===== src/rtl/pulso_mudanca_pkg.sv =====
// Shared defaults and sizing helpers for the state-change pulse generator.
package pulso_mudanca_pkg;

    localparam int unsigned WIDTH_DEF    = 2;
    localparam int unsigned CHANNELS_DEF = 1;
    localparam int unsigned STRETCH_DEF  = 1;
    localparam int unsigned CNT_W_DEF    = 8;

    // Bits needed to hold the pulse countdown value STRETCH down to 0.
    function automatic int unsigned rest_w(input int unsigned stretch);
        return (stretch < 1) ? 1 : $clog2(stretch + 1);
    endfunction

endpackage


===== src/rtl/pulso_mudanca_canal.sv =====
// One channel: qualified sampling, masked change detection, retriggerable
// pulse stretcher and saturating change counter.
module pulso_canal
    import pulso_mudanca_pkg::*;
#(
    parameter int unsigned WIDTH   = WIDTH_DEF,
    parameter int unsigned STRETCH = STRETCH_DEF,
    parameter int unsigned CNT_W   = CNT_W_DEF
) (
    input  logic             clock,
    input  logic             reset,
    input  logic [WIDTH-1:0] estado,
    input  logic             sinal,
    input  logic             sinal15,
    input  logic             caso_esp,
    input  logic [WIDTH-1:0] mascara,
    input  logic             limpa,
    output logic             pulso,
    output logic [WIDTH-1:0] mudou,
    output logic [CNT_W-1:0] contagem
);

    localparam int unsigned RW = rest_w(STRETCH);
    localparam logic [RW-1:0] RELOAD = RW'(STRETCH);

    logic [WIDTH-1:0] ant_q, ant_d;
    logic             armado_q, armado_d;
    logic [RW-1:0]    restante_q, restante_d;
    logic [WIDTH-1:0] mudou_q, mudou_d;
    logic [CNT_W-1:0] cont_q, cont_d;
    logic             pulso_q, pulso_d;

    logic             amostra;
    logic [WIDTH-1:0] dif;
    logic             evento;

    always_comb begin
        ant_d      = ant_q;
        armado_d   = armado_q;
        restante_d = restante_q;
        mudou_d    = mudou_q;
        cont_d     = cont_q;

        amostra = sinal | (sinal15 & caso_esp);
        dif     = (estado ^ ant_q) & mascara;
        evento  = amostra & armado_q & (|dif);

        if (amostra) begin
            ant_d    = estado;
            armado_d = 1'b1;
        end

        // A new event reloads the countdown, so retriggers never open a gap.
        if (evento) begin
            restante_d = RELOAD;
            mudou_d    = dif;
        end else if (restante_q != '0) begin
            restante_d = restante_q - RW'(1);
        end

        if (limpa) begin
            cont_d = '0;
        end else if (evento && (cont_q != {CNT_W{1'b1}})) begin
            cont_d = cont_q + CNT_W'(1);
        end

        pulso_d = (restante_d != '0);
    end

    always_ff @(posedge clock or negedge reset) begin
        if (!reset) begin
            ant_q      <= '0;
            armado_q   <= 1'b0;
            restante_q <= '0;
            mudou_q    <= '0;
            cont_q     <= '0;
            pulso_q    <= 1'b0;
        end else begin
            ant_q      <= ant_d;
            armado_q   <= armado_d;
            restante_q <= restante_d;
            mudou_q    <= mudou_d;
            cont_q     <= cont_d;
            pulso_q    <= pulso_d;
        end
    end

    assign pulso    = pulso_q;
    assign mudou    = mudou_q;
    assign contagem = cont_q;

endmodule


===== src/rtl/pulso_mudanca.sv =====
// Multi-channel state-change pulse generator; mascara and limpa are shared.
module pulso_mudanca
    import pulso_mudanca_pkg::*;
#(
    parameter int unsigned WIDTH    = WIDTH_DEF,
    parameter int unsigned CHANNELS = CHANNELS_DEF,
    parameter int unsigned STRETCH  = STRETCH_DEF,
    parameter int unsigned CNT_W    = CNT_W_DEF
) (
    input  logic                      clock,
    input  logic                      reset,
    input  logic [CHANNELS*WIDTH-1:0] estado,
    input  logic [CHANNELS-1:0]       sinal,
    input  logic [CHANNELS-1:0]       sinal15,
    input  logic [CHANNELS-1:0]       casoEsp,
    input  logic [WIDTH-1:0]          mascara,
    input  logic                      limpa,
    output logic [CHANNELS-1:0]       pulso,
    output logic [CHANNELS*WIDTH-1:0] mudou,
    output logic [CHANNELS*CNT_W-1:0] contagem
);

    for (genvar c = 0; c < CHANNELS; c++) begin : g_canal
        pulso_canal #(
            .WIDTH   (WIDTH),
            .STRETCH (STRETCH),
            .CNT_W   (CNT_W)
        ) u_canal (
            .clock    (clock),
            .reset    (reset),
            .estado   (estado[c*WIDTH +: WIDTH]),
            .sinal    (sinal[c]),
            .sinal15  (sinal15[c]),
            .caso_esp (casoEsp[c]),
            .mascara  (mascara),
            .limpa    (limpa),
            .pulso    (pulso[c]),
            .mudou    (mudou[c*WIDTH +: WIDTH]),
            .contagem (contagem[c*CNT_W +: CNT_W])
        );
    end

endmodule

===== config.mk =====
export PLATFORM = ihp-sg13g2
export DESIGN_NAME = pulso_mudanca
export DESIGN_NICKNAME = d
export VERILOG_FILES = /design/src/rtl/pulso_mudanca_pkg.sv /design/src/rtl/pulso_mudanca_canal.sv /design/src/rtl/pulso_mudanca.sv
export SDC_FILE = /design/constraint.sdc
export NUM_CORES = 1
export LEC_CHECK = 0
export BUFFER_PORTS_ARGS = -buffer_cell sg13g2_buf_4
export CAP_MARGIN = 20
export CELL_PAD_IN_SITES_DETAIL_PLACEMENT = 0
export CELL_PAD_IN_SITES_GLOBAL_PLACEMENT = 1
export CORE_AREA = 24 24 87 90
export CTS_CLUSTER_DIAMETER = 100
export DETAILED_ROUTE_END_ITERATION = 6
export DIE_AREA = 0 0 111 114
export GPL_TIMING_DRIVEN = 0
export PLACE_DENSITY = 0.65
export SLEW_MARGIN = 10
export SYNTH_ARGS = -nofsm -noshare
export SYNTH_HDL_FRONTEND = slang
export SYNTH_SLANG_ARGS = --single-unit
export TNS_END_PERCENT = 20

===== constraint.sdc =====
create_clock -name clock -period 0.9 [get_ports clock]
set_clock_uncertainty 0.1 [all_clocks]
set_input_delay 0.09 -clock clock [delete_from_list [all_inputs] [get_ports clock]]
set_output_delay 0.09 -clock clock [all_outputs]
set_load 0.03 [all_outputs]

; ---- Yosys cells after proc, flatten, opt, wreduce, memory -nomap -nowiden
; Index checks and enable logic that the tools add are counted.
[classes]
n_addsub = 2
n_eq_ne = 1
mux = 4
bitwise = 6
n_reduce_logical = 3
[op_table]
columns = operator, n
row1 = 2-to-1 mux 8 bit, 2
row2 = "adder 8 x 1 -> 8 bit, second input constant", 1
row3 = "inequality test 8 bit, second input constant", 1
row4 = AND 1 bit, 3
row5 = AND 2 bit, 1
row6 = 2-to-1 mux 1 bit, 2
row7 = nonzero test 2 bit, 1
row8 = OR reduction 2 bit, 1
row9 = XOR 2 bit, 1
row10 = logical AND 1 bit, 1
row11 = bitwise OR 1 bit, 1
row12 = "subtractor 1 bit, second input constant", 1
[word_totals]
reg_bits = 14
in_bits = 10
out_inout_bits = 11

; ---- Longest topological paths before layout
; Gate-level depths: netlist of run 1.
[depth]
ltp_word = 7
depth_mapped = 6
depth_no_buf = 5

; ---- Least setup slack after synthesis of run 1
; OpenSTA, ideal clock, no wires.
[synth_timing]
path_kind = reg2reg
start = register g_canal[0].u_canal.cont_q[0]
end = register g_canal[0].u_canal.cont_q[0]
setup_ns = 0.122
arrival_ns = 0.909
required_time_ns = 0.678
path_slack_ns = -0.231
path_stages_with_launch = 6
cell_sequence = dfrbpq_1 nand4_1 nor2_2 nor3_1 xnor2_1 nor2_1
[synth_via]
elab_chain_cells = 3
[synth_rtl]
columns = element, line
row1 = "start, declared", pulso_mudanca_canal.sv:30  ; logic [CNT_W-1:0] cont_q, cont_d;
row2 = "start signal, assigned", pulso_mudanca_canal.sv:83  ; cont_q <= cont_d;
row3 = adder 8 x 1 -> 8 bit / inequality test 8 bit (equally long branches), "pulso_mudanca_canal.sv:64, pulso_mudanca_canal.sv:63"
row4 = 2-to-1 mux 8 bit / logical AND 1 bit (equally long branches), pulso_mudanca_canal.sv:63  ; end else if (evento && (cont_q != {CNT_W{1'b1}})) begin
row5 = 2-to-1 mux 8 bit / nonzero test 2 bit (equally long branches), n/a
; Parallel ways exist; a longest one is shown, timed or not. The select of a mux whose other input is x is not followed.
; A chain may end at the register's enable or synchronous reset.

; ---- Worst setup path after layout of run 1
[layout_timing]
start = register g_canal[0].u_canal.ant_q[0]
end = register g_canal[0].u_canal.cont_q[1]
[layout_via]
elab_chain_cells = 6
[layout_rtl]
columns = element, line
row1 = "start, declared", pulso_mudanca_canal.sv:26  ; logic [WIDTH-1:0] ant_q, ant_d;
row2 = "start signal, assigned", pulso_mudanca_canal.sv:79  ; ant_q <= ant_d;
row3 = XOR 2 bit, pulso_mudanca_canal.sv:45  ; dif = (estado ^ ant_q) & mascara;
row4 = AND 2 bit, pulso_mudanca_canal.sv:45
row5 = OR reduction 2 bit, pulso_mudanca_canal.sv:46  ; evento = amostra & armado_q & (|dif);
row6 = AND 1 bit, pulso_mudanca_canal.sv:46
row7 = logical AND 1 bit, pulso_mudanca_canal.sv:63
row8 = nonzero test 2 bit (no line), n/a
; No other way between the ends.

==> metrics.md, run 1 <==
| Metric | Value |
|---|---|
| Status | finished with violations |
| Violated checks | setup timing |
| CTS Buf Count | 3 |
| Critical Path Source Type | register |
| Worst Setup Path Type | register to register |
| Yosys cell types | 22 |
| Final ANT Viol Nets | 0 |
| Commonest non-fill, non-tap cell in the layout | buf_4 |
| First-pass GRT wire length | 4180 um |
| Layout Nets | 120 |
| Hold_ws | 0.0684 ns |
| Max-fanout violation count | 0 |
| # diodes | 0 |
| Sequential area share after synthesis | 52.8% |
| Drt first pass iters | 4 |
| Worst-Skew Late Latency | 0.17 ns |
| Commonest cells after routing, fill and taps aside | 21 x buf_4, 10 x nor2_1, 9 x buf_1, 9 x dfrbpq_2, 8 x buf_2 |
| Total Power | 0.00140 W |
| Required @ worst endpoint | 0.88 ns |
| Synth Cell Area | 1300 um2 |
| Metal3 wire length | 1120 um |
| R2R Setup Slk | -0.23 ns |
| Post-route setup slack | -0.233 ns |
| Synth top area share | 52.8% |
| Post-layout min period | 1.13 ns |
| Syn nets | 75 |
| Clock tree root driver cell | buf_2 |
| PortBufs | 20 |
| Worst setup EP type | register |
| Via count | 579 |
| Fillers | 224 |
| Static leakage power | 132 nW |
| R2r endpoint | g_canal[0].u_canal.contagem[1]$_DFFE_PN0P_ |
| Storage cell area | 702 um2 |
| Total Wirelength | 2570 um |
| Via density per instance | 5.31 |
| Synth Area per Inst | 20.0 um2 |
| Worst setup endpoint | g_canal[0].u_canal.contagem[1]$_DFFE_PN0P_ |
| Initial DRC Count | 35 |
| Critical Path Start | g_canal[0].u_canal.ant_q[0]$_DFFE_PN0P_ |
| Final setup viols | 11 |
| Worst-case reg-to-reg path depth | 7 |
| Synthesis-stage register bit count | 14 |
| Share of cells above drive strength 1 | 45.9% |
| DRT Metal2 WL | 1430 um |
| Layout Utilization | 49.7% |
| CTS tree | built |
| Slew margin rel. | 90.4% |
| Drt wl/cell | 23.6 um |
| Die W | 111 um |
| Largest net degree at the start of global routing | 9 |
| Metal4 wire length | 17 um |
| Initial antenna violation count | 0 |
| Starting density of the core | 34.2% |
| Tap Cells | 0 |
| Maximum clock frequency | 0.883 GHz |
| Vias in the first global route | 636 |
| Synth area leaders | dfrbpq_1 53%, nor4_2 8.4%, xnor2_1 7.8%, nor2_1 5.6%, mux2_1 2.8% |
| Final slew viol count | 0 |
| CP Max Fanout | 8 |
| RSZ-0062 raised after global routing | yes |
| Tcrit/Tclk final | 126% |
| Ys Warns | 1 |
| Dpl hpwl | 1870 um |
| Clk pin slew, worst setup/hold paths | 0.08 ns |
| PD cells | 740 nW/um2 |
| Clock Path Buffers | 2 |
| # clock sinks | 14 |
| CP arrival | 1.11 ns |
| Total grt overflow | 0 |
| DRC Markers | 0 |
| Std cell rows | 16 |
| Area leader, netlist | dfrbpq_1 |
| Hold violation count in the final report | 0 |
| Setup WS pre-CTS | -0.343 ns |
| I/O Pins | 21 |
| Synth Instances | 65 |
| Gr usage total | 3.09% |
| Multi-input gate area | 568 um2 |
| MaxCap Viol Count | 0 |
| FF-to-FF Start | g_canal[0].u_canal.ant_q[0]$_DFFE_PN0P_ |
| H-tree lvl count | 1 |
| Chip Height | 114 um |
| P&R area growth vs syn | 45.5% |
| Placer Congestion | 0.481 |
| Slew @ Worst Pin | 0.241 ns |
| Total Die Area | 12700 um2 |
| Peak supply drop | 2.15 mV |
| Core area | 3800 um2 |
| Type of the worst min-delay path | input pin to register |
layer usage:
layer,part of all wire (%),vias to the layer above,track usage [%]
Metal1,-,323,-
Metal2,56,248,7.94
Metal3,44,8,4.83
Metal5,0,-,0
Metal4,0.66,0,0
Yosys cell counts, drive strengths merged:
cell type,count
and4,1
nor2,11
mux2,2
nor3,2
dfrbpq,14
nand3,3
nand2b,2
nand2,3
buf,2
nor4,5
a22oi,1
o21ai,4
xnor2,7
nand4,2
inv,2
a21oi,2
xor2,2
kinds of logic after synthesis:
| group | count (synthesis) | share of synthesized area [%] |
|---|---|---|
| xor gates and xnor gates | 9 | 10.1 |
| buffers and inverters | 4 | 3.77 |
| and+or+nand+nor | 29 | 25.1 |
| muxes | 2 | 2.79 |
| AOI/OAI and AO/OA | 7 | 5.44 |
| DFF | 14 | 52.8 |
where the power goes:
group | switching, W | internal [W] | total, W
combinational | 0.000126 | 0.000159 | 0.000285
clock | 0.000127 | 0.0000796 | 0.000207
sequential | 0.0000228 | 0.000885 | 0.000908
through the flow:
| stage | cells | setup TNS, ns | cell area (um2) |
|---|---|---|---|
| floorplan | 65 | -0.828 | 1310 |
| global placement | 85 | -1.15 | 1600 |
| detailed placement | 89 | -2.80 | 1630 |
| CTS | 108 | -1.77 | 1860 |
| global route | 109 | -2.73 | 1890 |
| finish | 109 | -1.92 | 1890 |
sequential cells by signal, indices dropped and copies added (netlist names):
name / cells
g_canal.u_canal.restante_q: 1
g_canal.u_canal.contagem: 8
g_canal.u_canal.mudou: 2
g_canal.u_canal.ant_q: 2
g_canal.u_canal.armado_q: 1
critical path, cell delays in order, from the launching register on:
cell and delay (ns):
dfrbpq_2 0.21, xor2_1 0.13, a22oi_1 0.11, buf_4 0.10, buf_16 0.08, nor4_2 0.14, xnor2_1 0.12, nor2_1 0.04
cell type report:
class	count	share of cell area [%]
sequential	14	37.1
multi-input combinational	47	30.0
buffer	2	2.02
timing repair buffer	40	28.4
inverter	2	0.576
clock buffer	4	1.82
worst min-delay path by stage:
stage | startpoint | endpoint | slack (ns) | depth (start not counted)
final | sinal | g_canal[0].u_canal.ant_q[0]$_DFFE_PN0P_ | 0.07 | 3
after global routing | sinal | g_canal[0].u_canal.ant_q[0]$_DFFE_PN0P_ | 0.05 | 3
after CTS | sinal | g_canal[0].u_canal.armado_q$_DFFE_PN0P_ | 0.008 | 3
after detailed placement | limpa | g_canal[0].u_canal.contagem[4]$_DFFE_PN0P_ | 0.16 | 2
after global placement | limpa | g_canal[0].u_canal.contagem[1]$_DFFE_PN0P_ | 0.16 | 2
after floorplan | limpa | g_canal[0].u_canal.contagem[0]$_DFFE_PN0P_ | 0.05 | 1
what timing repair did:
item / 4_1_cts / 5_1_grt
hold buffers: 5 / 1
pin swaps: 12 / 10
setup buffers: 10 / 1
resized for setup: 5 / 6
setup endpoints to repair: 10 / 11
endpoints found under the hold margin: 12 / 1
Power figures use the tool's default switching activity.
==> inputs of run 2 (changes only) <==
--- a/config.mk
+++ b/config.mk
@@ -19,4 +19,4 @@
 export SYNTH_ARGS = -nofsm -noshare
 export SYNTH_HDL_FRONTEND = slang
 export SYNTH_SLANG_ARGS = --single-unit
-export TNS_END_PERCENT = 20
+export TNS_END_PERCENT = 5
==> run 2 against run 1 <==
Against the previous run: setup slack hardly changed; wire length barely moved; first-iteration DRC count up 8.6%; flip-flop and latch count is the same; sequential share of layout area unchanged; the run still ends with setup timing unresolved; critical path depth unchanged; global-route usage unchanged; via count decreased by 0.35%; non-clock buffer count stayed put; worst hold slack is essentially flat; critical path type unchanged.
==> metrics.md, run 2 (synthesized netlist as in run 1, its figures left out) <==
| Metric | Value |
|---|---|
| Drt wl/cell | 23.6 um |
| PortBufs | 20 |
| Peak supply drop | 2.15 mV |
| Critical Path Source Type | register |
| Maximum clock frequency | 0.883 GHz |
| Setup WS pre-CTS | -0.343 ns |
| Via density per instance | 5.29 |
| DRT Metal2 WL | 1440 um |
| Post-route setup slack | -0.233 ns |
| Largest net degree at the start of global routing | 9 |
| Slowest cell on the critical path | dfrbpq_2 |
| Total grt overflow | 0 |
| CTS tree | built |
| First-pass GRT wire length | 4180 um |
| H-tree lvl count | 1 |
| Chip Height | 114 um |
| Placer Congestion | 0.481 |
| Violated checks | setup timing |
| I/O Pins | 21 |
| Final ANT Viol Nets | 0 |
| Initial DRC Count | 38 |
| Gr usage total | 3.09% |
| Net Switching | 0.000276 W |
| Tap Cells | 0 |
| R2R Setup Slk | -0.23 ns |
| Combinational Power Share | 20.4% |
| Worst-Skew Late Latency | 0.17 ns |
| Type of the worst min-delay path | input pin to register |
| Vias in the first global route | 636 |
| Static leakage power | 132 nW |
| Max Used Layer | Metal4 |
| CP Max Fanout | 8 |
| Metal3 wire length | 1120 um |
| Internal Power | 0.00112 W |
| CTS Buf Count | 3 |
| Hold_ws | 0.0684 ns |
| Hold violation count in the final report | 0 |
| Slew @ Worst Pin | 0.241 ns |
| Starting density of the core | 34.2% |
| Commonest non-fill, non-tap cell in the layout | buf_4 |
| Max-fanout violation count | 0 |
| Clk pin slew, worst setup/hold paths | 0.08 ns |
| Share of cells above drive strength 1 | 45.9% |
| Max reg flops | 8 |
| # clock sinks | 14 |
| Status | finished with violations |
| Final setup viols | 11 |
| Total Wirelength | 2570 um |
| Final slew viol count | 0 |
| Share of power burned in registers | 64.8% |
| PD cells | 740 nW/um2 |
| Clock Power Share | 14.8% |
| Hold path depth | 3 |
| Commonest cells after routing, fill and taps aside | 21 x buf_4, 10 x nor2_1, 9 x buf_1, 9 x dfrbpq_2, 8 x buf_2 |
| Post-layout min period | 1.13 ns |
| Switching Share | 19.7% |
| Drt first pass iters | 4 |
| P&R area growth vs syn | 45.5% |
| Die W | 111 um |
| Worst Setup Path Type | register to register |
| DRC Markers | 0 |
| Tcrit/Tclk final | 126% |
| RSZ-0062 raised after global routing | yes |
| Setup TNS | -1.95 ns |
| Via count | 577 |
| MaxCap Viol Count | 0 |
| Slew margin rel. | 90.4% |
| Metal4 wire length | 17 um |
| Dpl hpwl | 1870 um |
| Layout Nets | 120 |
| Cells along the critical path | xor2_1 -> a22oi_1 -> buf_4 -> buf_16 -> nor4_2 -> xnor2_1 -> nor2_1 |
| # diodes | 0 |
| Clock Path Buffers | 2 |
| CP arrival | 1.11 ns |
| Clock tree root driver cell | buf_2 |
| Initial antenna violation count | 0 |
| Total Die Area | 12700 um2 |
| Core area | 3800 um2 |
| Required @ worst endpoint | 0.88 ns |
| Worst setup EP type | register |
| Std cell rows | 16 |
| Worst-case reg-to-reg path depth | 7 |
| Max stage delay on crit path | 0.21 ns |
[run 2: final cells by class]
type,count,area [um2]
inverters,2,10.9
flip-flops and latches,14,702
repair buffers,40,537
fillers,224,1910
multi-input cells,47,568
clock buffers,4,34.5
plain buffers,2,38.1
[run 2: worst paths after layout]
check	startpoint	to
setup / recovery	g_canal[0].u_canal.ant_q[0]$_DFFE_PN0P_	g_canal[0].u_canal.contagem[1]$_DFFE_PN0P_
hold / removal	sinal	g_canal[0].u_canal.ant_q[0]$_DFFE_PN0P_
setup reg to reg	g_canal[0].u_canal.ant_q[0]$_DFFE_PN0P_	g_canal[0].u_canal.contagem[1]$_DFFE_PN0P_
hold reg to reg	g_canal[0].u_canal.mudou[1]$_DFFE_PN0P_	g_canal[0].u_canal.mudou[1]$_DFFE_PN0P_
max in group asynchronous	reset	g_canal[0].u_canal.contagem[4]$_DFFE_PN0P_
min in group asynchronous	reset	g_canal[0].u_canal.contagem[0]$_DFFE_PN0P_
[run 2: per-layer routing]
metal | global-route usage (%) | up-vias
Metal5 | 0 | -
Metal4 | 0 | 0
Metal3 | 4.83 | 8
Metal2 | 7.94 | 246
Metal1 | - | 323
[run 2: power by group through the flow]
stage	registers, W	logic, W	clock network [W]
global route	0.000908	0.000308	0.000248
global placement	0.000925	0.000204	0
finish	0.000908	0.000285	0.000207
CTS	0.000904	0.000275	0.000220
floorplan	0.000956	0.0000772	0
detailed placement	0.000926	0.000211	0
[run 2: stage by stage]
| stage | cell area, um2 | instances | total power (W) | util (%) |
|---|---|---|---|---|
| CTS | 1860 | 108 | 0.00140 | 49.0 |
| finish | 1890 | 109 | 0.00140 | 49.7 |
| detailed placement | 1630 | 89 | 0.00114 | 42.9 |
| global route | 1890 | 109 | 0.00146 | 49.7 |
| floorplan | 1310 | 65 | 0.00103 | - |
| global placement | 1600 | 85 | 0.00113 | 42.2 |
[run 2: worst max-delay path: cells and delay by family (launching register included)]
kind | cells | cell delay, ns
compound gates | 1 | 0.11
xor+xnor | 2 | 0.25
buf+inv | 2 | 0.18
flops | 1 | 0.21
simple gates | 2 | 0.18
[run 2: timing repair]
action	CTS	global route
pin swaps	12	10
endpoints found under the setup margin	10	11
endpoints found under the hold margin	12	1
gates cloned	0	0
resized for setup	5	6
hold buffers	5	1
setup buffers	10	1
==> inputs of run 3 (changes only) <==
--- a/config.mk
+++ b/config.mk
@@ -14,7 +14,8 @@
 export DETAILED_ROUTE_END_ITERATION = 6
 export DIE_AREA = 0 0 111 114
 export GPL_TIMING_DRIVEN = 0
-export PLACE_DENSITY = 0.65
+export PLACE_DENSITY_LB_ADDON = 0.1
+export SKIP_CTS_REPAIR_TIMING = 1
 export SLEW_MARGIN = 10
 export SYNTH_ARGS = -nofsm -noshare
 export SYNTH_HDL_FRONTEND = slang
==> run 3 against run 2 <==
Against the previous run: the run still ends with setup timing unresolved; first-iteration DRC count rose by 7.9%; combinational power fell by 16%; die area did not move; worst hold slack got worse by 0.064 ns; non-clock buffer count fell by 10; final cell count fell by 9.2%; power fell by 3.2%; critical path type unchanged.
==> metrics.md, run 3 (synthesized netlist as in run 1, its figures left out) <==
| Metric | Value |
|---|---|
| Layout Nets | 110 |
| Setup TNS | -1.63 ns |
| Initial antenna violation count | 0 |
| Max-fanout violation count | 0 |
| I/O Pins | 21 |
| Peak supply drop | 3.12 mV |
| RSZ-0062 raised after global routing | yes |
| Max Used Layer | Metal3 |
| Max reg flops | 8 |
| Post-layout min period | 1.12 ns |
| Hold violation count in the final report | 0 |
| Violated checks | setup timing |
| Core area | 3800 um2 |
| Starting density of the core | 34.2% |
| Total Wirelength | 2490 um |
| Worst-Skew Late Latency | 0.18 ns |
| DRC Markers | 0 |
| DRT Metal2 WL | 1420 um |
| Static leakage power | 139 nW |
| Cells along the critical path | xor2_1 -> a22oi_1 -> buf_4 -> buf_8 -> nor4_2 -> xnor2_1 -> nor2_1 |
| CTS Buf Count | 3 |
| Commonest cells after routing, fill and taps aside | 22 x buf_4, 10 x nor2_1, 9 x dfrbpq_2, 7 x xnor2_1 |
| Largest net degree at the start of global routing | 9 |
| H-tree lvl count | 1 |
| Initial DRC Count | 41 |
| Type of the worst min-delay path | input pin to register |
| Dpl hpwl | 1910 um |
| CP Max Fanout | 8 |
| Std cell rows | 16 |
| MaxCap Viol Count | 0 |
| Slowest cell on the critical path | dfrbpq_1 |
| Required @ worst endpoint | 0.88 ns |
| Commonest non-fill, non-tap cell in the layout | buf_4 |
| Vias in the first global route | 572 |
| Total Die Area | 12700 um2 |
| Clock tree root driver cell | buf_2 |
| Drt first pass iters | 2 |
| Via density per instance | 5.25 |
| Maximum clock frequency | 0.889 GHz |
| Worst setup EP type | register |
| Metal4 wire length | 0 um |
| Max stage delay on crit path | 0.21 ns |
| PortBufs | 20 |
| CTS tree | built |
| Slew @ Worst Pin | 0.227 ns |
| Drt wl/cell | 25.1 um |
| Die W | 111 um |
| Share of cells above drive strength 1 | 45.5% |
| Fillers | 229 |
| Worst Setup Path Type | register to register |
| Via count | 520 |
| Clk pin slew, worst setup/hold paths | 0.08 ns |
| Final slew viol count | 0 |
| Final setup viols | 11 |
| Tap Cells | 0 |
| P&R area growth vs syn | 36.5% |
| Gr usage total | 2.84% |
| Critical Path Source Type | register |
| # clock sinks | 14 |
| Total grt overflow | 0 |
| Chip Height | 114 um |
| Post-route setup slack | -0.225 ns |
| Clock Path Buffers | 2 |
| PD cells | 765 nW/um2 |
| First-pass GRT wire length | 3820 um |
| Slew margin rel. | 90.9% |
| CP arrival | 1.10 ns |
| # diodes | 0 |
| Final ANT Viol Nets | 0 |
| Cells after DPL | 89 |
| Status | finished with violations |
| Metal3 wire length | 1070 um |
| Placer Congestion | 0.478 |
| Tcrit/Tclk final | 125% |
| Final cell count without fillers | 99 |
==> run 3: cell types whose count changed in the layout (fill, tap and decap cells not counted) <==
cell | previous run | this run
buf_1 | 9 | 5
buf_8 | 1 | 2
nand2_1 | 2 | 3
buf_16 | 1 | 0
buf_4 | 21 | 22
nand2_2 | 1 | 0
dlygate4sd3_1 | 6 | 4
buf_2 | 8 | 3
==> run 3: power breakdown <==
group / internal [W] / total (W) / switching, W
clock network: 0.0000797 / 0.000210 / 0.000130
logic: 0.000126 / 0.000238 / 0.000112
registers: 0.000885 / 0.000908 / 0.0000236
total: 0.00109 / 0.00136 / 0.000265
==> run 3: metal layers <==
metal / vias up / global-route usage, %
Metal1: 303 / -
Metal2: 217 / 7.17
Metal5: - / 0
Metal4: 0 / 0
Metal3: 0 / 4.55
==> run 3: layout make-up <==
| class | instances | area (um2) | share of cell area [%] |
|---|---|---|---|
| Sequential cell | 14 | 702 | 39.6 |
| Multi-Input combinational cell | 47 | 564 | 31.8 |
| Timing Repair Buffer | 30 | 423 | 23.8 |
| Buffer | 2 | 38.1 | 2.15 |
| Clock buffer | 4 | 34.5 | 1.94 |
| Inverter | 2 | 10.9 | 0.614 |
==> run 3: through the flow <==
stage                     hold slack [ns]  power (W)  setup slack [ns]  util (%)  cell area, um2
final                             0.00483    0.00136            -0.225      46.6            1770
after global routing              0.00321    0.00141            -0.311      46.6            1770
after CTS                         -0.0413    0.00134            -0.364      43.8            1670
after detailed placement            0.163    0.00114            -0.347      42.9            1630
after global placement              0.166    0.00113            -0.168      42.2            1600
after floorplan                    0.0458    0.00103            -0.134         -            1310
==> run 3: worst max-delay path, delay by kind of cell (launching register included) <==
kind | cells | cell delay, ns
AOI/OAI and AO/OA | 1 | 0.09
xor gates and xnor gates | 2 | 0.25
buffers and inverters | 2 | 0.17
DFF | 1 | 0.21
and+or+nand+nor | 2 | 0.20
==> run 3: path summary, 6_finish.rpt <==
| path | from | end | slack (ns) | cells past startpoint |
|---|---|---|---|---|
| worst max-delay path | g_canal[0].u_canal.ant_q[0]$_DFFE_PN0P_ | g_canal[0].u_canal.contagem[4]$_DFFE_PN0P_ | -0.22 | 7 |
| worst min-delay path | estado[0] | g_canal[0].u_canal.ant_q[0]$_DFFE_PN0P_ | 0.005 | 2 |
| worst min register to register | g_canal[0].u_canal.armado_q$_DFFE_PN0P_ | g_canal[0].u_canal.armado_q$_DFFE_PN0P_ | 0.21 | 1 |
| min in group asynchronous | reset | g_canal[0].u_canal.contagem[1]$_DFFE_PN0P_ | 0.18 | 2 |
| max in group asynchronous | reset | g_canal[0].u_canal.restante_q$_DFF_PN0_ | 0.44 | 2 |
| worst max register to register | g_canal[0].u_canal.ant_q[0]$_DFFE_PN0P_ | g_canal[0].u_canal.contagem[4]$_DFFE_PN0P_ | -0.22 | 7 |
